[src/rtl/riscv_hazard_unit_if.sv]
// Hazard-unit bundle: ID-stage decode fields in, pipeline-register control out.
// Optional HAZARD_WB_BYPASS_EN adds the ID-stage WB bypass flags.
interface riscv_hazard_unit_if #(
    parameter int unsigned REG_AW = 5,
    parameter int unsigned CNT_W  = 16
);
    logic              hold;
    logic              id_valid;
    logic [REG_AW-1:0] id_rs1;
    logic [REG_AW-1:0] id_rs2;
    logic              id_uses_rs1;
    logic              id_uses_rs2;
    logic [REG_AW-1:0] id_rd;
    logic              id_reg_write;
    logic              id_is_load;
    logic              ex_branch_taken;

    logic              stall_if_id;
    logic              bubble_ex;
    logic              flush_if_id;
    logic              flush_id_ex;
    logic [1:0]        fwd_a_sel;
    logic [1:0]        fwd_b_sel;
    logic [CNT_W-1:0]  stall_cnt;
`ifdef HAZARD_WB_BYPASS_EN
    logic              id_wb_fwd_rs1;
    logic              id_wb_fwd_rs2;
`endif

    // Pipeline / decode side.
    modport master (
`ifdef HAZARD_WB_BYPASS_EN
        input  id_wb_fwd_rs1, id_wb_fwd_rs2,
`endif
        output hold, id_valid, id_rs1, id_rs2, id_uses_rs1, id_uses_rs2,
        output id_rd, id_reg_write, id_is_load, ex_branch_taken,
        input  stall_if_id, bubble_ex, flush_if_id, flush_id_ex,
        input  fwd_a_sel, fwd_b_sel, stall_cnt
    );

    // Hazard unit side.
    modport slave (
`ifdef HAZARD_WB_BYPASS_EN
        output id_wb_fwd_rs1, id_wb_fwd_rs2,
`endif
        input  hold, id_valid, id_rs1, id_rs2, id_uses_rs1, id_uses_rs2,
        input  id_rd, id_reg_write, id_is_load, ex_branch_taken,
        output stall_if_id, bubble_ex, flush_if_id, flush_id_ex,
        output fwd_a_sel, fwd_b_sel, stall_cnt
    );
endinterface

[src/rtl/riscv_hazard_unit.sv]
// Hazard controller for the five-stage RISCVCPU pipeline.
// Tracks destination registers in EX/MEM/WB, registers EX operand bypass
// selects one cycle ahead, detects load-use hazards and sequences branch flushes.
// Optional feature: define HAZARD_WB_BYPASS_EN to drive id_wb_fwd_rs1/rs2.
module riscv_hazard_unit #(
    parameter int unsigned REG_AW = 5,
    parameter int unsigned CNT_W  = 16
) (
    input  logic                 clock,
    input  logic                 reset_n,
    riscv_hazard_unit_if.slave   bus
);

    localparam logic [1:0] SelRf  = 2'b00;
    localparam logic [1:0] SelWb  = 2'b01;
    localparam logic [1:0] SelMem = 2'b10;

    typedef struct packed {
        logic              valid;
        logic [REG_AW-1:0] rd;
        logic              reg_write;
        logic              is_load;
    } slot_t;

    slot_t            ex_q, ex_d;
    slot_t            mem_q, mem_d;
    slot_t            wb_q, wb_d;
    logic [1:0]       fwd_a_q, fwd_a_d;
    logic [1:0]       fwd_b_q, fwd_b_d;
    logic [CNT_W-1:0] cnt_q, cnt_d;

    logic ex_wr, mem_wr, wb_wr;
    logic hit_ex_rs1, hit_ex_rs2, hit_mem_rs1, hit_mem_rs2;
    logic hazard, stall, flush, id_enter;
    logic [1:0] sel_a, sel_b;

    // A slot only matters for bypass/hazards when it really writes a non-x0 register.
    function automatic logic slot_writes(slot_t s);
        return s.valid & s.reg_write & (s.rd != '0);
    endfunction

    // Match ID source operands against the shadow slots and derive control.
    always_comb begin
        ex_wr  = slot_writes(ex_q);
        mem_wr = slot_writes(mem_q);
        wb_wr  = slot_writes(wb_q);

        hit_ex_rs1  = bus.id_uses_rs1 & ex_wr  & (bus.id_rs1 == ex_q.rd);
        hit_ex_rs2  = bus.id_uses_rs2 & ex_wr  & (bus.id_rs2 == ex_q.rd);
        hit_mem_rs1 = bus.id_uses_rs1 & mem_wr & (bus.id_rs1 == mem_q.rd);
        hit_mem_rs2 = bus.id_uses_rs2 & mem_wr & (bus.id_rs2 == mem_q.rd);

        hazard = ex_q.is_load & bus.id_valid & (hit_ex_rs1 | hit_ex_rs2);

        // reset_n gating keeps the outputs quiet while reset is held.
        stall    = hazard & ~bus.ex_branch_taken & ~bus.hold & reset_n;
        flush    = bus.ex_branch_taken & ~bus.hold & reset_n;
        id_enter = bus.id_valid & ~stall & ~flush;

        // Younger producer (EX slot) wins; it sits in EX/MEM when the consumer is in EX.
        sel_a = SelRf;
        if (hit_ex_rs1) begin
            sel_a = SelMem;
        end else if (hit_mem_rs1) begin
            sel_a = SelWb;
        end
        sel_b = SelRf;
        if (hit_ex_rs2) begin
            sel_b = SelMem;
        end else if (hit_mem_rs2) begin
            sel_b = SelWb;
        end
    end

    // Next-state: advance the shadow unless the pipeline is frozen.
    always_comb begin
        ex_d    = ex_q;
        mem_d   = mem_q;
        wb_d    = wb_q;
        fwd_a_d = fwd_a_q;
        fwd_b_d = fwd_b_q;
        cnt_d   = cnt_q;
        if (!bus.hold) begin
            wb_d  = mem_q;
            mem_d = ex_q;
            if (id_enter) begin
                ex_d    = '{valid: 1'b1, rd: bus.id_rd, reg_write: bus.id_reg_write,
                            is_load: bus.id_is_load};
                fwd_a_d = sel_a;
                fwd_b_d = sel_b;
            end else begin
                ex_d    = '0;
                fwd_a_d = SelRf;
                fwd_b_d = SelRf;
            end
            if (stall && (cnt_q != '1)) begin
                cnt_d = cnt_q + {{(CNT_W-1){1'b0}}, 1'b1};
            end
        end
    end

    // State registers with asynchronous clear.
    always_ff @(posedge clock or negedge reset_n) begin
        if (!reset_n) begin
            ex_q    <= '0;
            mem_q   <= '0;
            wb_q    <= '0;
            fwd_a_q <= SelRf;
            fwd_b_q <= SelRf;
            cnt_q   <= '0;
        end else begin
            ex_q    <= ex_d;
            mem_q   <= mem_d;
            wb_q    <= wb_d;
            fwd_a_q <= fwd_a_d;
            fwd_b_q <= fwd_b_d;
            cnt_q   <= cnt_d;
        end
    end

    assign bus.stall_if_id = stall;
    assign bus.bubble_ex   = stall;
    assign bus.flush_if_id = flush;
    assign bus.flush_id_ex = flush;
    assign bus.fwd_a_sel   = fwd_a_q;
    assign bus.fwd_b_sel   = fwd_b_q;
    assign bus.stall_cnt   = cnt_q;

`ifdef HAZARD_WB_BYPASS_EN
    // Flag an operand whose only live producer is in WB, so ID can bypass the stale read.
    always_comb begin
        bus.id_wb_fwd_rs1 = bus.id_uses_rs1 & wb_wr & (bus.id_rs1 == wb_q.rd) &
                            ~hit_ex_rs1 & ~hit_mem_rs1;
        bus.id_wb_fwd_rs2 = bus.id_uses_rs2 & wb_wr & (bus.id_rs2 == wb_q.rd) &
                            ~hit_ex_rs2 & ~hit_mem_rs2;
    end
`endif

    // Load flags past EX and (without WB bypass) the whole WB slot are bookkeeping only.
    logic unused_shadow;
    assign unused_shadow = ^{mem_q.is_load, wb_q, wb_wr};

endmodule

[src/flat_wrapper.sv]
// flat-port wrapper written by rule: the top's interface ports become plain ports
module riscv_hazard_unit_flat 
#(
    parameter int unsigned REG_AW = 5,
    parameter int unsigned CNT_W  = 16
)
  (clock, reset_n, bus_hold, bus_id_valid, bus_id_rs1, bus_id_rs2, bus_id_uses_rs1, bus_id_uses_rs2, bus_id_rd, bus_id_reg_write, bus_id_is_load, bus_ex_branch_taken, bus_stall_if_id, bus_bubble_ex, bus_flush_if_id, bus_flush_id_ex, bus_fwd_a_sel, bus_fwd_b_sel, bus_stall_cnt);
  riscv_hazard_unit_if #(.REG_AW(REG_AW), .CNT_W(CNT_W)) bus_i ();
  input  logic clock;
  input  logic reset_n;
  input wire logic [$bits(bus_i.hold)-1:0] bus_hold;
  input wire logic [$bits(bus_i.id_valid)-1:0] bus_id_valid;
  input wire logic [$bits(bus_i.id_rs1)-1:0] bus_id_rs1;
  input wire logic [$bits(bus_i.id_rs2)-1:0] bus_id_rs2;
  input wire logic [$bits(bus_i.id_uses_rs1)-1:0] bus_id_uses_rs1;
  input wire logic [$bits(bus_i.id_uses_rs2)-1:0] bus_id_uses_rs2;
  input wire logic [$bits(bus_i.id_rd)-1:0] bus_id_rd;
  input wire logic [$bits(bus_i.id_reg_write)-1:0] bus_id_reg_write;
  input wire logic [$bits(bus_i.id_is_load)-1:0] bus_id_is_load;
  input wire logic [$bits(bus_i.ex_branch_taken)-1:0] bus_ex_branch_taken;
  output wire logic [$bits(bus_i.stall_if_id)-1:0] bus_stall_if_id;
  output wire logic [$bits(bus_i.bubble_ex)-1:0] bus_bubble_ex;
  output wire logic [$bits(bus_i.flush_if_id)-1:0] bus_flush_if_id;
  output wire logic [$bits(bus_i.flush_id_ex)-1:0] bus_flush_id_ex;
  output wire logic [$bits(bus_i.fwd_a_sel)-1:0] bus_fwd_a_sel;
  output wire logic [$bits(bus_i.fwd_b_sel)-1:0] bus_fwd_b_sel;
  output wire logic [$bits(bus_i.stall_cnt)-1:0] bus_stall_cnt;
  assign bus_i.hold = bus_hold;
  assign bus_i.id_valid = bus_id_valid;
  assign bus_i.id_rs1 = bus_id_rs1;
  assign bus_i.id_rs2 = bus_id_rs2;
  assign bus_i.id_uses_rs1 = bus_id_uses_rs1;
  assign bus_i.id_uses_rs2 = bus_id_uses_rs2;
  assign bus_i.id_rd = bus_id_rd;
  assign bus_i.id_reg_write = bus_id_reg_write;
  assign bus_i.id_is_load = bus_id_is_load;
  assign bus_i.ex_branch_taken = bus_ex_branch_taken;
  assign bus_stall_if_id = bus_i.stall_if_id;
  assign bus_bubble_ex = bus_i.bubble_ex;
  assign bus_flush_if_id = bus_i.flush_if_id;
  assign bus_flush_id_ex = bus_i.flush_id_ex;
  assign bus_fwd_a_sel = bus_i.fwd_a_sel;
  assign bus_fwd_b_sel = bus_i.fwd_b_sel;
  assign bus_stall_cnt = bus_i.stall_cnt;
  riscv_hazard_unit #(.REG_AW(REG_AW), .CNT_W(CNT_W)) u_core (.clock(clock), .reset_n(reset_n), .bus(bus_i));
endmodule
[config.mk]
export PLATFORM = ihp-sg13g2
export DESIGN_NAME = riscv_hazard_unit_flat
export DESIGN_NICKNAME = d
export VERILOG_FILES = /design/src/rtl/riscv_hazard_unit_if.sv /design/src/rtl/riscv_hazard_unit.sv /design/src/flat_wrapper.sv
export SDC_FILE = /design/constraint.sdc
export NUM_CORES = 1
export LEC_CHECK = 0
export ABC_AREA = 1
export BUFFER_PORTS_ARGS = -buffer_cell sg13g2_buf_2
export CAP_MARGIN = 20
export CORE_MARGIN = 22
export CORE_UTILIZATION = 54
export CTS_CLUSTER_DIAMETER = 30
export DETAILED_ROUTE_END_ITERATION = 8
export GPL_TIMING_DRIVEN = 0
export PLACE_DENSITY = 0.81
export SYNTH_ARGS = -nofsm -noshare
export SYNTH_HDL_FRONTEND = slang
export SYNTH_SLANG_ARGS = --single-unit
[constraint.sdc]
create_clock -name clock -period 2.1 [get_ports clock]
set_clock_uncertainty 0.15 [all_clocks]
set_input_delay 0.105 -clock clock [delete_from_list [all_inputs] [get_ports clock]]
set_output_delay 0.105 -clock clock [all_outputs]
set_load 0.03 [all_outputs]
[ihp-sg13g2_excerpts/config.mk]
# Some lines of ihp-sg13g2/config.mk
# The design's config.mk overrides what is set with ?=.
export DONT_USE_CELLS += \
sg13g2_lgcp_1 \
sg13g2_sighold \
sg13g2_slgcp_1 \
sg13g2_dfrbp_2
export IO_PLACER_V ?= Metal2
export IO_PLACER_H ?= Metal3
export CORE_MARGIN ?= 17.5
export PLACE_DENSITY ?= 0.65
export MIN_ROUTING_LAYER    ?= Metal2
export MAX_ROUTING_LAYER    ?= Metal5
[ihp-sg13g2_excerpts/tech.lef]
# Some lines of ihp-sg13g2/lef/sg13g2_tech.lef
LAYER Metal1
  TYPE ROUTING ;
  DIRECTION HORIZONTAL ;
  PITCH 0.42 ;
  WIDTH 0.16 ;
END Metal1
LAYER Metal2
  TYPE ROUTING ;
  DIRECTION VERTICAL ;
  PITCH 0.48 ;
  WIDTH 0.20 ;
END Metal2
LAYER Metal3
  TYPE ROUTING ;
  DIRECTION HORIZONTAL ;
  PITCH 0.42 ;
  WIDTH 0.20 ;
END Metal3
LAYER Metal4
  TYPE ROUTING ;
  DIRECTION VERTICAL ;
  PITCH 0.48 ;
  WIDTH 0.20 ;
END Metal4
LAYER Metal5
  TYPE ROUTING ;
  DIRECTION HORIZONTAL ;
  PITCH 0.42 ;
  WIDTH 0.20 ;
END Metal5
# Some lines of ihp-sg13g2/lef/sg13g2_stdcell.lef
SITE CoreSite
  CLASS CORE ;
  SIZE 0.48 BY 3.78 ;
END CoreSite
[ihp-sg13g2_excerpts/setRC.tcl]
# Some lines of ihp-sg13g2/setRC.tcl
# Resistance in kohm and capacitance in pF, per um of wire. Final timing uses extracted values instead.
set_layer_rc -layer Metal2 -resistance 2.53519E-03 -capacitance 1.69121E-04
set_layer_rc -layer Metal3 -resistance 1.54329E-03 -capacitance 1.82832E-04
set_layer_rc -layer Metal4 -resistance 6.31424E-04 -capacitance 1.66454E-04
set_layer_rc -layer Metal5 -resistance 6.84051E-04 -capacitance 8.57431E-05
set_wire_rc -signal -resistance 2.07259E-03 -capacitance 1.73072E-04
set_wire_rc -clock -resistance 2.48603E-03 -capacitance 1.44812E-04
[ihp-sg13g2_excerpts/cells.lib]
/* Parts of the Liberty data used for synthesis and timing (excerpt, values as in the source). It
   holds, for a selection of cell families, the type with the most instances after synthesis (run
   1). Some cells of the worst setup path after layout (run 1) are included. Delay tables are given
   for some arcs of that path, cut to the rows and columns near its slews and loads. The other
   tables are samples, cut to their first index points. Everything else is left out. */
/* ihp-sg13g2/lib/sg13g2_stdcell_typ_1p20V_25C.lib */
library (sg13g2_stdcell_typ_1p20V_25C) {
  delay_model : table_lookup;
  capacitive_load_unit (1,pf);
  leakage_power_unit : "1pW";
  time_unit : "1ns";
  voltage_unit : "1V";
  input_threshold_pct_fall : 50;
  input_threshold_pct_rise : 50;
  nom_temperature : 25;
  nom_voltage : 1.2;
  output_threshold_pct_fall : 50;
  output_threshold_pct_rise : 50;
  slew_lower_threshold_pct_fall : 20;
  slew_lower_threshold_pct_rise : 20;
  slew_upper_threshold_pct_fall : 80;
  slew_upper_threshold_pct_rise : 80;
  operating_conditions (sg13g2_stdcell_typ_1p20V_25C) {
    process : 1;
    temperature : 25;
    voltage : 1.2;
  }
  lu_table_template (TIMING_DELAY_7x7ds1) {
    variable_1 : input_net_transition;
    variable_2 : total_output_net_capacitance;
  }
  power_lut_template (passive_POWER_7x1ds1) {
    variable_1 : input_transition_time;
  }
  cell (sg13g2_buf_4) {
    area : 14.5152;
    pin (X) {
      direction : "output";
      function : "A";
      max_capacitance : 1.2;
      timing () {
        related_pin : "A";
        timing_sense : positive_unate;
        timing_type : combinational;
        cell_fall (TIMING_DELAY_7x7ds1) {
          index_1 ("0.0186, 0.0966");
          index_2 ("0.001, 0.0936, 0.156");
          values ( \
            "0.0624446, 0.126646, 0.162059", \
            "0.0998451, 0.165055, 0.200625" \
          );
        }
      }
    }
    pin (A) {
      direction : "input";
      capacitance : 0.00370215;
    }
  }
  cell (sg13g2_buf_8) {
    area : 23.5872;
    pin (X) {
      direction : "output";
      function : "A";
      max_capacitance : 2.4;
      timing () {
        related_pin : "A";
        timing_sense : positive_unate;
        timing_type : combinational;
        cell_fall (TIMING_DELAY_7x7ds1) {
          index_1 ("0.0186, 0.0966");
          index_2 ("0.001, 0.1872, 0.312");
          values ( \
            "0.0630408, 0.128584, 0.164302", \
            "0.100198, 0.166951, 0.202729" \
          );
        }
      }
    }
    pin (A) {
      direction : "input";
      capacitance : 0.00856578;
    }
  }
  cell (sg13g2_dfrbpq_1) {
    area : 48.9888;
    cell_leakage_power : 510.516;
    pin (Q) {
      direction : "output";
      function : "IQ";
      max_capacitance : 0.3;
    }
    pin (CLK) {
      direction : "input";
      capacitance : 0.00276968;
      internal_power () {
        rise_power (passive_POWER_7x1ds1) {
          index_1 ("0.0186, 0.0966, 0.174");
          values ( \
            "0.0110468, 0.0106605, 0.0106869" \
          );
        }
      }
    }
    pin (D) {
      direction : "input";
      capacitance : 0.00141962;
    }
    pin (RESET_B) {
      direction : "input";
      capacitance : 0.00508666;
    }
    ff (IQ,IQN) {
      clear : "RESET_B'";
      clocked_on : "CLK";
      next_state : "D";
    }
  }
  cell (sg13g2_dfrbpq_2) {
    area : 50.8032;
    pin (Q) {
      direction : "output";
      function : "IQ";
      max_capacitance : 0.6;
      timing () {
        related_pin : "CLK";
        timing_sense : non_unate;
        timing_type : rising_edge;
        cell_rise (TIMING_DELAY_7x7ds1) {
          index_1 ("0.0186, 0.0966");
          index_2 ("0.001, 0.0468");
          values ( \
            "0.167479, 0.239245", \
            "0.205028, 0.276785" \
          );
        }
      }
    }
    pin (CLK) {
      direction : "input";
      capacitance : 0.00277906;
    }
    pin (D) {
      direction : "input";
      capacitance : 0.00142328;
    }
    pin (RESET_B) {
      direction : "input";
      capacitance : 0.00513072;
    }
    ff (IQ,IQN) {
      clear : "RESET_B'";
      clocked_on : "CLK";
      next_state : "D";
    }
  }
  cell (sg13g2_inv_1) {
    area : 5.4432;
    cell_leakage_power : 63.0032;
    pin (Y) {
      direction : "output";
      function : "!(A)";
      max_capacitance : 0.3;
    }
    pin (A) {
      direction : "input";
      capacitance : 0.00286745;
    }
  }
  cell (sg13g2_nand2_1) {
    area : 7.2576;
    cell_leakage_power : 81.2456;
    pin (Y) {
      direction : "output";
      function : "!(A*B)";
      max_capacitance : 0.3;
      timing () {
        related_pin : "B";
        timing_sense : negative_unate;
        timing_type : combinational;
        cell_fall (TIMING_DELAY_7x7ds1) {
          index_1 ("0.0186, 0.0966, 0.174");
          index_2 ("0.001, 0.0234");
          values ( \
            "0.0350609, 0.128175", \
            "0.0596944, 0.16506", \
            "0.0739712, 0.196359" \
          );
        }
      }
    }
    pin (A) {
      direction : "input";
      capacitance : 0.00288593;
    }
    pin (B) {
      direction : "input";
      capacitance : 0.00297812;
    }
  }
  cell (sg13g2_nand3_1) {
    area : 9.072;
    pin (Y) {
      direction : "output";
      function : "!(A*B*C)";
      max_capacitance : 0.3;
      timing () {
        related_pin : "A";
        timing_sense : negative_unate;
        timing_type : combinational;
        cell_fall (TIMING_DELAY_7x7ds1) {
          index_1 ("0.0966, 0.174, 0.3294");
          index_2 ("0.001, 0.0234");
          values ( \
            "0.0694206, 0.217081", \
            "0.0856332, 0.252329", \
            "0.108146, 0.311207" \
          );
        }
      }
    }
    pin (A) {
      direction : "input";
      capacitance : 0.00287977;
    }
    pin (B) {
      direction : "input";
      capacitance : 0.00300949;
    }
    pin (C) {
      direction : "input";
      capacitance : 0.00297917;
    }
  }
  cell (sg13g2_nand4_1) {
    area : 10.8864;
    pin (Y) {
      direction : "output";
      function : "!(A*B*C*D)";
      max_capacitance : 0.3;
      timing () {
        related_pin : "A";
        timing_sense : negative_unate;
        timing_type : combinational;
        cell_fall (TIMING_DELAY_7x7ds1) {
          index_1 ("0.0966, 0.174");
          index_2 ("0.001, 0.0234");
          values ( \
            "0.0832838, 0.269501", \
            "0.101703, 0.302745" \
          );
        }
      }
    }
    pin (A) {
      direction : "input";
      capacitance : 0.00287103;
    }
    pin (B) {
      direction : "input";
      capacitance : 0.00301034;
    }
    pin (C) {
      direction : "input";
      capacitance : 0.00302907;
    }
    pin (D) {
      direction : "input";
      capacitance : 0.00299934;
    }
  }
  cell (sg13g2_nor3_2) {
    area : 16.3296;
    pin (Y) {
      direction : "output";
      function : "!(A+B+C)";
      max_capacitance : 0.6;
      timing () {
        related_pin : "B";
        timing_sense : negative_unate;
        timing_type : combinational;
        cell_rise (TIMING_DELAY_7x7ds1) {
          index_1 ("0.0186, 0.0966, 0.174, 0.3294");
          index_2 ("0.001, 0.0468, 0.078");
          values ( \
            "0.0646975, 0.269395, 0.406645", \
            "0.0892436, 0.298488, 0.43628", \
            "0.103805, 0.324675, 0.46273", \
            "0.121817, 0.374676, 0.516109" \
          );
        }
      }
    }
    pin (A) {
      direction : "input";
      capacitance : 0.00575969;
    }
    pin (B) {
      direction : "input";
      capacitance : 0.0057518;
    }
    pin (C) {
      direction : "input";
      capacitance : 0.00557185;
    }
  }
  cell (sg13g2_o21ai_1) {
    area : 9.072;
    cell_leakage_power : 126.64;
    pin (Y) {
      direction : "output";
      function : "!((A1+A2)*B1)";
      max_capacitance : 0.3;
    }
    pin (A1) {
      direction : "input";
      capacitance : 0.00337155;
    }
    pin (A2) {
      direction : "input";
      capacitance : 0.0033406;
    }
    pin (B1) {
      direction : "input";
      capacitance : 0.00320963;
    }
  }
}
After elaboration in Yosys (flattened, before gate mapping) --
Cells that the tools add are included.
Cells by class: bitwise logic cells 26, $add $sub $neg 1, reduce and logical (&&, ||, !) cells 4, mux-type cells 7, eq/ne operators 5
Operators by type and width (number):
- $and A1 B1 Y1 | 21
- $eq A5 B5 Y1 | 4
- $add A16 B1 Y16 const B | 1
- $ne A16 B16 Y1 const B | 1
- $reduce_bool A5 Y1 | 2
- $mux W2 | 4
- $mux W8 | 1
- $not A1 Y1 | 4
- $mux W1 | 2
- $reduce_and A2 Y1 | 1
- $logic_and A1 B1 Y1 | 1
- $or A1 B1 Y1 | 1
Storage, ports and cells: register bits 35, output and inout port bits 24, input port bits 24

Depth between registers and ports, before layout --
Gate-level depths: netlist (run 1).
depth after elaboration 13, gate-level depth with buffers 11, depth with buffers taken out 11

Worst setup path before layout (run 1) --
Ideal clock, no wire load.
path type register to register, start point register u_core.cnt_q[2], in the netlist u_core.bus.stall_cnt[2], end point register u_core.cnt_q[4], in the netlist u_core.bus.stall_cnt[4], setup slack 0.389 ns, required time 1.830 ns, stages on the path, launching flop included 12, setup time 0.120 ns, data arrival time 1.440 ns, path buffers 2, cells stage by stage dfrbpq_1 -> inv_1 -> nor3_2 -> nand4_1 -> nor3_2 -> nand3_1 -> nor3_2 -> nand3_1 -> buf_4 -> buf_8 -> nand3_1 -> nand2_1
Between the ends: word-level cells in the longest chain between the ends 3, elaborated cells on any way between the ends 4
Ends and longest elaborated chain:
- start: declaration | line riscv_hazard_unit.sv:30 | logic [CNT_W-1:0] cnt_q, cnt_d;
- start signal: assignment | line riscv_hazard_unit.sv:117 | cnt_q <= cnt_d;
- parallel branches: the longest is 3 deep, another holds $add A16 B1 Y16
Several ways; the timed one is not identified. A chain may end at the register's enable or synchronous reset.

Worst setup path after layout (run 1) --
start point register u_core.cnt_q[1], in the netlist u_core.bus.stall_cnt[1], end point register u_core.cnt_q[12], in the netlist u_core.bus.stall_cnt[12]
The elaborated chain is that of the path after synthesis.

Cells and area after synthesis (run 1), for the excerpt's cell types --
Cells by type:
- nand2_1 | number 53, total area 384.7 µm²
- dfrbpq_1 | number 35, total area 1714.6 µm²
- inv_1 | number 31, total area 168.7 µm²
- o21ai_1 | number 21, total area 190.5 µm²
- nand3_1 | number 17, total area 154.2 µm²
- nand4_1 | number 6, total area 65.3 µm²
- nor3_2 | number 3, total area 49.0 µm²
- buf_4 | number 2, total area 29.0 µm²
- buf_8 | number 1, total area 23.6 µm²
- other types (13) | number 65, total area 716.7 µm²
- all cells | number 234, total area 3496.3 µm²

Slew, load and delay along the final worst setup path (run 1) --
Loads are pin plus wire capacitance. Wire resistance can move a delay away from a plain table lookup.
Start of the path: path type register to register, launch clock arrival 0.2200 ns
Arcs:
- dfrbpq_2 | pins CLK to Q, edges rise to rise, input wire delay 0.0000 ns, input transition 0.0410 ns, fanout 4, load capacitance 0.0246 pF, arc delay 0.2151 ns, output arrival 0.4351 ns
- nand2_2 | pins A to Y, edges rise to fall, input wire delay 0.0002 ns, input transition 0.0616 ns, fanout 3, load capacitance 0.0192 pF, arc delay 0.0835 ns, output arrival 0.5188 ns
- nor3_2 | pins B to Y, edges fall to rise, input wire delay 0.0003 ns, input transition 0.0725 ns, fanout 4, load capacitance 0.0146 pF, arc delay 0.1435 ns, output arrival 0.6625 ns
- nand4_1 | pins A to Y, edges rise to fall, input wire delay 0.0001 ns, input transition 0.1256 ns, fanout 2, load capacitance 0.0096 pF, arc delay 0.1634 ns, output arrival 0.8261 ns
- nor3_2 | pins B to Y, edges fall to rise, input wire delay 0.0000 ns, input transition 0.1517 ns, fanout 2, load capacitance 0.0125 pF, arc delay 0.1542 ns, output arrival 0.9803 ns
- nand3_1 | pins A to Y, edges rise to fall, input wire delay 0.0002 ns, input transition 0.1212 ns, fanout 2, load capacitance 0.0096 pF, arc delay 0.1335 ns, output arrival 1.1140 ns
- nor3_2 | pins B to Y, edges fall to rise, input wire delay 0.0001 ns, input transition 0.1121 ns, fanout 4, load capacitance 0.0154 pF, arc delay 0.1587 ns, output arrival 1.2728 ns
- nand3_1 | pins A to Y, edges rise to fall, input wire delay 0.0002 ns, input transition 0.1334 ns, fanout 1, load capacitance 0.0046 pF, arc delay 0.1026 ns, output arrival 1.3756 ns
- buf_4 | pins A to X, edges fall to fall, input wire delay 0.0000 ns, input transition 0.0792 ns, fanout 3, load capacitance 0.0122 pF, arc delay 0.0993 ns, output arrival 1.4749 ns
- buf_2 | pins A to X, edges fall to fall, input wire delay 0.0000 ns, input transition 0.0261 ns, fanout 8, load capacitance 0.0452 pF, arc delay 0.1236 ns, output arrival 1.5986 ns
- buf_8 | pins A to X, edges fall to fall, input wire delay 0.0006 ns, input transition 0.0814 ns, fanout 3, load capacitance 0.0149 pF, arc delay 0.0979 ns, output arrival 1.6971 ns
- buf_2 | pins A to X, edges fall to fall, input wire delay 0.0001 ns, input transition 0.0232 ns, fanout 8, load capacitance 0.0409 pF, arc delay 0.1166 ns, output arrival 1.8137 ns
- nand3_1 | pins A to Y, edges fall to rise, input wire delay 0.0006 ns, input transition 0.0747 ns, fanout 1, load capacitance 0.0063 pF, arc delay 0.0610 ns, output arrival 1.8754 ns
- nand2_1 | pins B to Y, edges rise to fall, input wire delay 0.0001 ns, input transition 0.0497 ns, fanout 1, load capacitance 0.0044 pF, arc delay 0.0596 ns, output arrival 1.9351 ns
End of the path: data arrival time 1.9351 ns, required time 2.0588 ns, setup slack 0.1236 ns

==> results of run 1 <==
## logic make-up after synthesis
group | Yosys count
flops | 35
xor+xnor | 23
compound gates | 28
buf+inv | 40
mux | 1
simple gates | 107
## per-stage QoR
stage	hold slack (ps)	cells	total power [mW]	area (um2)	setup WS, ps
floorplan	52.01	234	0.9991	3496	389.2
global placement	123.4	280	1.038	3914	262.1
detailed placement	129.6	292	1.045	4001	-85.37
CTS	0.3373	317	1.377	4320	5.674
global route	8.668	323	1.416	4382	-35.48
finish	12.51	323	1.374	4382	123.6
## cell usage after synthesis (all sizes together)
cell type	instances	area, um2
a21oi	7	63.50
and2	1	9.072
and3	1	12.70
buf	9	96.16
dfrbpq	35	1715
inv	31	168.7
mux2	1	18.14
nand2	55	406.4
nand3	17	154.2
nand3b	2	25.40
nand4	6	65.32
nor2	8	58.06
nor2b	4	36.29
nor3	11	121.6
nor4	2	21.77
o21ai	21	190.5
xnor2	10	145.2
xor2	13	188.7
## critical path, cell delays in order, from the launching register on
cell and delay, ps:
dfrbpq_2 220, nand2_2 80, nor3_2 140, nand4_1 160, nor3_2 150, nand3_1 130, nor3_2 160, nand3_1 100
buf_4 100, buf_2 120, buf_8 100, buf_2 120, nand3_1 60, nand2_1 60
## registers in the layout, indices dropped and copies added, names as in the netlist
register              cells
u_core.ex_q               8
u_core.bus.stall_cnt     16
u_core.bus.fwd_b_sel      2
u_core.bus.fwd_a_sel      2
u_core.mem_q              7
## routing by layer
| layer | vias to the layer above | share of wire, % |
|---|---|---|
| Metal1 | 953 | - |
| Metal2 | 784 | 55 |
| Metal3 | 62 | 39 |
| Metal4 | 4 | 5.7 |
| Metal5 | - | 0.34 |
## cell type report
type                    instances  share of cell area, %
clock inverters                 5                 0.6211
inverters                      31                  3.851
repair buffers                 75                  16.44
plain buffers                   9                  2.195
flip-flops and latches         35                  39.17
multi-input cells             159                  34.74
clock buffers                   9                  2.981
## repair_timing
| action | CTS | global route |
|---|---|---|
| endpoints found under the setup margin | 8 | 22 |
| gates resized for setup | 0 | 6 |
| pin swaps | 2 | 7 |
| gates cloned | 0 | 0 |
| hold buffers | 9 | 0 |
| setup buffers | 2 | 6 |
| hold endpoints to repair | 7 | 0 |
## power by group through the flow
stage	sequential (mW)	combinational [mW]	clock [mW]
6_report	0.939	0.109	0.326
5_1_grt	0.941	0.121	0.354
4_1_cts	0.939	0.107	0.330
3_5_place_dp	0.950	0.0956	0
3_3_place_gp	0.950	0.0881	0
2_1_floorplan	0.947	0.0525	0
## worst max-delay path by stage
stage | startpoint | to | depth (start not counted)
3_3_place_gp | reset_n | u_core.ex_q[3] | 8
3_5_place_dp | u_core.bus.stall_cnt[1] | u_core.bus.stall_cnt[12] | 13
4_1_cts | u_core.bus.stall_cnt[1] | u_core.bus.stall_cnt[12] | 13
5_1_grt | u_core.ex_q[3] | u_core.ex_q[6] | 11
6_report | u_core.bus.stall_cnt[1] | u_core.bus.stall_cnt[12] | 13
2_1_floorplan | u_core.bus.stall_cnt[2] | u_core.bus.stall_cnt[4] | 11
==> flow_summary_export.csv, run 1 <==
group,metric,value,unit
pwr,p_clk_share,23.7,%
routing,vias,1803,
clocking,cts_sinks,35,
critical_path,arrival,1940,ps
run,max_cap_viol_count,0,
pwr,p_comb_share,7.9,%
timing,setup_tns,0,ps
timing,worst_pin_slew,252.6,ps
yosys,ys_seq_area_share,49.04,%
global_routing,grt_pass1_wl,11530,um
floorplanning,initial_core_util,54.95,%
run_status,status,"completed",
global_routing,grt_max_degree,9,
pwr,p_seq_share,68.4,%
final_layout,final.fill_count,313,
clocking,clock_latency,220,ps
worst_hold_path,hold_path.startpoint,"bus_hold",
pwr,p_sw,0.2320,mW
clocking,clock_path_buffers,2,
critical_path,rr_endpoint,"u_core.bus.stall_cnt[12]",
routing,dr.pass1.iters,4,
yosys,synth_compound_area_share,7.265,%
placement,gp_congestion,0.5097,
final_layout,final-seq-area,1716,um2
yosys,synth.area.mux_share,0.5189,%
global_routing,grt_use_metal3,9.562,%
clocking,tritoncts,"built",
global_routing,grt-busiest-layer,"Metal2",
yosys,synth_comb_area_leader,"simple AND/OR/NAND/NOR gates",
worst_hold_path,whs_endpoint,"u_core.mem_q[5]",
routing,metal4_length,420,um
pwr,leakagePower,149.2,nW
floorplanning,io_pins,48,
floorplanning,dieArea,15490,um2
global_routing,grt_pass1_vias,1823,
routing,via_per_inst,5.582,
timing,hold_viol,0,
global_routing,metal2_usage,18.27,%
global_routing,grt_usage,6.777,%
final_layout,n_antenna_cell,0,
timing,maxSlewViolCount,0,
routing,drcViolationCount,0,
critical_path,rr_worst_depth,13,
placement,hpwl,5708,um
final_layout,layout_commonest_cell,"nand2_1",
global_routing,overflow,0,
floorplanning,die_w,124.5,um
final_layout,area_delta_synth_final,25.32,%
routing,wl,7404,um
floorplanning,die_h,124.5,um
routing,metal2_length,4077,um
critical_path,crit_type,"flip-flop to flip-flop",
floorplanning,core-area,6363,um2
timing,min_period,1976,ps
timing,drv_fanout,0,
routing,wl_metal3,2881,um
yosys,avgSynthCellArea,14.94,um2
critical_path,crit_fanout,8,
yosys,synthSimpleGateAreaFrac,26.05,%
floorplanning,taps,0,
final_layout,drive_gt1_share,21.05,%
yosys,netlist_area,3496,um2
critical_path,cp-start-kind,"flip-flop",
clocking,cts_buffers,9,
floorplanning,rows,21,
pwr,peakVddDrop,2.765,mV
critical_path,cp.required,2060,ps
clocking,cts_max_level,3,
critical_path,r2r_setup_slack,120,ps
routing,drt_iter0_drc,119,
yosys,synth.distinct_cells,22,
placement,portBuffers,46,
yosys,yosys_warnings,1,
final_layout,finalNetCount,344,
pwr,intPower,1.142,mW
timing,fmax,506.0,MHz
yosys,syn-instance-count,234,
yosys,ys_ff_latch,35,
critical_path,end_kind,"flip-flop",
yosys,synth_nets,258,
yosys,synth-xor-area-share,9.549,%
pwr,swShare,16.88,%
clocking,clk_root_buffer_cell,"buf_4",
pwr,p_per_area,313.5,nW/um2
worst_hold_path,whs_path_depth,3,
clocking,cts.clk_slew.worst_paths,40,ps
final_layout,final_cell_mix,"53 x nand2_1, 48 x buf_2, 36 x inv_1",
critical_path,timing.rr.start,"u_core.bus.stall_cnt[1]",
final_layout,multiInputGateArea,1522,um2
timing,relSlewSlack,89.92,%
routing,wl_per_cell,22.92,um
final_layout,utilization,68.86,%
timing,finalSetupViolCount,0,
routing,ant_nets,0,
global_routing,grtUsagemetal4,0.4561,%
timing,fin_crit_sh,94.11,%
worst_hold_path,hold_class,"input port to flip-flop",
global_routing,antenna_found_initial,0,
No activity file was read; power rests on OpenSTA's default activity.
==> inputs of run 2 (changes only) <==
--- a/config.mk
+++ b/config.mk
@@ -8,12 +8,13 @@
 export ABC_AREA = 1
 export BUFFER_PORTS_ARGS = -buffer_cell sg13g2_buf_2
 export CAP_MARGIN = 20
-export CORE_MARGIN = 22
+export CORE_MARGIN = 17
 export CORE_UTILIZATION = 54
 export CTS_CLUSTER_DIAMETER = 30
 export DETAILED_ROUTE_END_ITERATION = 8
 export GPL_TIMING_DRIVEN = 0
 export PLACE_DENSITY = 0.81
+export REMOVE_ABC_BUFFERS = 1
 export SYNTH_ARGS = -nofsm -noshare
 export SYNTH_HDL_FRONTEND = slang
 export SYNTH_SLANG_ARGS = --single-unit
==> run 2 against run 1 <==
Effect of this change:
- die area down 15%
- core utilization up 2.2 points
- setup slack better by 48 ps
- critical path depth unchanged
- worst hold slack better by 4.4 ps
- clock-buffer cell count unchanged
- sequential power about the same
- clock power about the same
- first-iteration DRC count down 2.5%
- non-clock buffer count down 5
- final cell count down 1.5%
- register-to-register slack better by 50 ps
==> flow_summary_export.csv, run 2 (same netlist as run 1, synthesis figures left out) <==
group,metric,value,unit
final_layout,finalNetCount,339,
final_layout,fin_cells,318,
final_layout,largest_reg_flops,16,
floorplanning,die_w,114.5,um
routing,wl_per_cell,21.61,um
critical_path,cp-start-kind,"flip-flop",
global_routing,antenna_found_initial,0,
run_status,status,"completed",
global_routing,grt_pass1_wl,10990,um
global_routing,grt_max_degree,9,
clocking,cts_buffers,9,
pwr,leakagePower,132.0,nW
floorplanning,taps,0,
global_routing,overflow,0,
placement,portBuffers,47,
critical_path,crit_type,"flip-flop to flip-flop",
timing,worst_pin_slew,252.9,ps
final_layout,n_antenna_cell,0,
critical_path,arrival,1880,ps
final_layout,layout_commonest_cell,"nand2_1",
placement,gp_congestion,0.4830,
final_layout,final.fill_count,302,
critical_path,crit_family,"simple AND/OR/NAND/NOR gates",
routing,via_per_inst,5.569,
global_routing,grt_pass1_vias,1816,
routing,drt_iter0_drc,116,
floorplanning,core-area,6060,um2
timing,min_period,1928,ps
clocking,tritoncts,"built",
routing,drcViolationCount,0,
floorplanning,rows,20,
floorplanning,die_h,114.5,um
timing,finalSetupViolCount,0,
critical_path,crit_fanout,8,
clocking,clock_latency,220,ps
floorplanning,dieArea,13100,um2
critical_path,crit_top_cell,"nor3_2",
clocking,clk_root_buffer_cell,"buf_4",
critical_path,end_kind,"flip-flop",
global_routing,grt_usage,7.642,%
critical_path,critPathBufInv,3,
timing,whs,16.93,ps
pwr,peakVddDrop,2.350,mV
timing,fmax,518.6,MHz
timing,maxSlewViolCount,0,
timing,relSlewSlack,89.92,%
final_layout,drive_gt1_share,20.13,%
critical_path,cp.required,2050,ps
timing,hold_viol,0,
critical_path,path_cells,"nand2_2, nor3_2, nand4_1, buf_2, nor3_2, nand3_1, nor3_2, nand3_1, buf_1, buf_2, nand2_2, nand2_1, nand2_1",
final_layout,final_cell_mix,"53 x nand2_1, 50 x buf_2, 36 x inv_1",
worst_hold_path,hold_class,"input port to flip-flop",
clocking,clock_path_buffers,2,
clocking,cts_max_level,3,
clocking,cts_sinks,35,
clocking,cts.clk_slew.worst_paths,40,ps
placement,place_ws,70.52,ps
placement,post-place-cells,289,
final_layout,area_delta_synth_final,23.09,%
pwr,p_per_area,319.1,nW/um2
timing,setup_slack,171.7,ps
routing,vias,1771,
floorplanning,initial_core_util,57.69,%
timing,drv_fanout,0,
run,max_cap_viol_count,0,
pwr,total_power,1.373,mW
placement,hpwl,5229,um
floorplanning,io_pins,48,
routing,dr.pass1.iters,4,
timing,fin_crit_sh,91.83,%
routing,wl,6871,um
critical_path,max_stage_delay,220,ps
critical_path,critical-path-slowest-cell,"dfrbpq_1",
routing,ant_nets,0,
run 2: per-stage QoR:
step                TNS (ps)  utilization (%)  area (um2)
global route          -88.59            71.02        4304
floorplan             -293.8                -        3400
global placement       -6069            63.14        3827
CTS                        0            70.21        4255
finish                     0            71.02        4304
detailed placement         0            65.18        3950
run 2: worst min-delay path: stages:
cell and delay [ps]:
buf_2 70, o21ai_1 40, a21oi_1 30, nand4_1 50, o21ai_1 60
run 2: path summary, 6_finish.rpt:
check	start	end	slack, ps	cells past startpoint
setup reg to reg	u_core.bus.stall_cnt[1]	u_core.bus.stall_cnt[3]	170	13
hold reg to reg	u_core.bus.fwd_b_sel[0]	u_core.bus.fwd_b_sel[0]	140	2
hold / removal	bus_id_uses_rs1	u_core.bus.fwd_a_sel[0]	20	5
setup / recovery	u_core.bus.stall_cnt[1]	u_core.bus.stall_cnt[3]	170	13
min in group asynchronous	reset_n	u_core.bus.stall_cnt[9]	110	2
max in group asynchronous	reset_n	u_core.bus.stall_cnt[10]	1380	3
run 2: where the power goes:
group          internal [mW]  total, mW  switching [mW]
sequential             0.924      0.940          0.0158
clock                  0.164      0.327           0.163
combinational         0.0533      0.106          0.0529
run 2: timing repair:
item | in CTS | in global routing
hold endpoints to repair | 8 | 0
endpoints found under the setup margin | 0 | 15
resized for setup | 0 | 2
hold buffers | 9 | 0
setup buffers | 0 | 6
run 2: cell type report:
cell class                 count  area [um2]  share of cell area [%]
clock buffer                   9       130.6                   3.035
clock inverter                 5       27.22                  0.6324
inverter                      31       168.7                   3.921
multi-input combinational    159        1517                   35.24
sequential                    35        1715                   39.84
timing repair buffer          79       745.7                   17.33
run 2: layer usage:
metal | global-route usage (%) | wire, um | up-vias
Metal5 | 0 | 0 | -
Metal2 | 19.93 | 3786 | 784
Metal3 | 11.52 | 2886 | 43
Metal4 | 0.1473 | 198 | 0
Metal1 | - | - | 944
==> inputs of run 3 (changes only) <==
--- a/config.mk
+++ b/config.mk
@@ -8,10 +8,12 @@
 export ABC_AREA = 1
 export BUFFER_PORTS_ARGS = -buffer_cell sg13g2_buf_2
 export CAP_MARGIN = 20
+export CORE_ASPECT_RATIO = 0.75
 export CORE_MARGIN = 17
 export CORE_UTILIZATION = 54
 export CTS_CLUSTER_DIAMETER = 30
 export DETAILED_ROUTE_END_ITERATION = 8
+export GPL_ROUTABILITY_DRIVEN = 0
 export GPL_TIMING_DRIVEN = 0
 export PLACE_DENSITY = 0.81
 export REMOVE_ABC_BUFFERS = 1
==> run 3 against run 2 <==
Effect of this change:
- critical path type unchanged
- setup slack got worse by 31 ps
- cell area rose by 1.0%
- largest cell class unchanged
- non-clock buffer count rose by 4
- flip-flop and latch count did not move
- first-iteration DRC count fell by 58%
- worst hold slack improved by 11 ps
- combinational power barely moved
- die area rose by 0.44%
- sequential share of layout area fell by 0.40 points
- clock-buffer cell count did not move
- register-to-register slack got worse by 30 ps
==> flow_summary_export.csv, run 3 (same netlist as run 1, synthesis figures left out) <==
group,metric,value,unit
run_status,status,"completed",
timing,min_period,1959,ps
clocking,cts.clk_slew.worst_paths,40,ps
final_layout,n_antenna_cell,0,
clocking,clock_path_buffers,2,
critical_path,max_stage_delay,220,ps
critical_path,critical-path-slowest-cell,"dfrbpq_1",
floorplanning,die_w,126.9,um
floorplanning,core-area,5922,um2
final_layout,final.fill_count,284,
final_layout,largest_reg_flops,16,
pwr,total_power,1.372,mW
floorplanning,die_h,103.7,um
routing,topRoutingLayerUsed,"Metal5",
placement,place_area,3964,um2
global_routing,grt_pass1_wl,11150,um
floorplanning,io_pins,48,
timing,relSlewSlack,90.49,%
routing,vias,1753,
clocking,tritoncts,"built",
routing,ant_nets,0,
final_layout,final_cell_mix,"53 x nand2_1, 53 x buf_2, 36 x inv_1",
critical_path,crit_fanout,8,
timing,fmax,510.5,MHz
routing,wl_per_cell,21.25,um
timing,finalSetupViolCount,0,
clocking,cts_max_level,3,
critical_path,crit_type,"flip-flop to flip-flop",
routing,wl,6843,um
timing,worst_pin_slew,238.4,ps
run,max_cap_viol_count,0,
global_routing,overflow,0,
routing,metal2_length,3580,um
timing,drv_fanout,0,
worst_hold_path,hold_path.startpoint,"bus_id_uses_rs1",
critical_path,timing.rr.start,"u_core.bus.stall_cnt[1]",
routing,via_per_inst,5.444,
worst_hold_path,hold_class,"input port to flip-flop",
critical_path,arrival,1910,ps
worst_hold_path,whs_path_depth,5,
critical_path,end_kind,"flip-flop",
floorplanning,taps,0,
critical_path,cp.required,2050,ps
clocking,clock_latency,220,ps
global_routing,grt_max_degree,9,
routing,wl_metal3,3050,um
worst_hold_path,whs_endpoint,"u_core.bus.fwd_a_sel[0]",
routing,drt_iter0_drc,49,
critical_path,r2r_setup_slack,140,ps
timing,hold_viol,0,
timing,fin_crit_sh,93.29,%
global_routing,antenna_found_initial,0,
floorplanning,rows,17,
clocking,cts_buffers,9,
final_layout,finalNetCount,343,
placement,portBuffers,47,
final_layout,drive_gt1_share,20.81,%
pwr,p_per_area,315.6,nW/um2
global_routing,grt_usage,7.704,%
final_layout,design_area,4347,um2
floorplanning,initial_core_util,59.04,%
routing,dr.pass1.iters,4,
final_layout,area_delta_synth_final,24.34,%
clocking,cts_sinks,35,
global_routing,grt_pass1_vias,1862,
critical_path,cp-start-kind,"flip-flop",
routing,metal4_length,205,um
clocking,clk_root_buffer_cell,"buf_4",
critical_path,rr_worst_depth,13,
placement,hpwl,5224,um
floorplanning,dieArea,13160,um2
routing,drcViolationCount,0,
critical_path,rr_endpoint,"u_core.bus.stall_cnt[13]",
critical_path,path_cells,"nand2_2, nor3_2, nand4_1, buf_2, nor3_2, nand3_1, nor3_2, nand3_1, buf_2, buf_2, nand2_2, nand2_1, nand2_1",
pwr,leakagePower,123.9,nW
pwr,peakVddDrop,4.342,mV
timing,maxSlewViolCount,0,
==> run 3: cell type report <==
type	instances	area [um2]	share of cell area [%]
Timing Repair Buffer	83	789.3	18.16
Clock inverter	5	27.22	0.6260
Sequential cell	35	1715	39.44
Multi-Input combinational cell	159	1517	34.89
Clock buffer	9	130.6	3.005
Inverter	31	168.7	3.881
==> run 3: metal layers <==
| metal | track usage (%) | up-vias |
|---|---|---|
| Metal2 | 18.58 | 763 |
| Metal3 | 12.77 | 39 |
| Metal1 | - | 949 |
| Metal4 | 0.1074 | 2 |
| Metal5 | 0 | - |
==> run 3: how the worst max path moves through the flow <==
| stage | start | endpoint |
|---|---|---|
| 6_report | u_core.bus.stall_cnt[1] | u_core.bus.stall_cnt[13] |
| 3_3_place_gp | u_core.ex_q[3] | u_core.ex_q[0] |
| 2_1_floorplan | u_core.ex_q[3] | u_core.bus.fwd_a_sel[0] |
| 3_5_place_dp | reset_n | u_core.ex_q[2] |
| 5_1_grt | u_core.bus.stall_cnt[1] | u_core.bus.stall_cnt[13] |
| 4_1_cts | u_core.bus.stall_cnt[1] | u_core.bus.stall_cnt[13] |
==> run 3: timing repair <==
item                       4_1_cts  5_1_grt
setup buffers                    0        7
hold buffers                    10        0
setup endpoints to repair        8       26
hold endpoints to repair         9        0
pin swaps                        0        5
gates resized for setup          1        4
==> run 3: where the power goes <==
part           total [mW]  switching, mW  internal, mW
Clock               0.324          0.160         0.164
Combinational       0.107         0.0516        0.0550
Sequential          0.941         0.0171         0.924
==> run 3: critical path: cells and delay by family, from the launching register on <==
family | cells | cell delay [ps]
flops | 1 | 220
buf+inv | 3 | 370
simple gates | 10 | 1100
==> run 3: metrics by stage <==
stage                     setup TNS, ps  cells  hold WS (ps)  util, %  worst slack [ps]
after floorplan                  -293.8    225         26.84        -            -24.47
after global placement            -6040    272         125.7    64.61            -288.7
after detailed placement          -3825    291         126.5    66.94            -244.3
after CTS                             0    315         8.250    72.40             23.53
after global routing             -17.14    322         24.24    73.41            -10.44
final                                 0    322         27.69    73.41             140.9
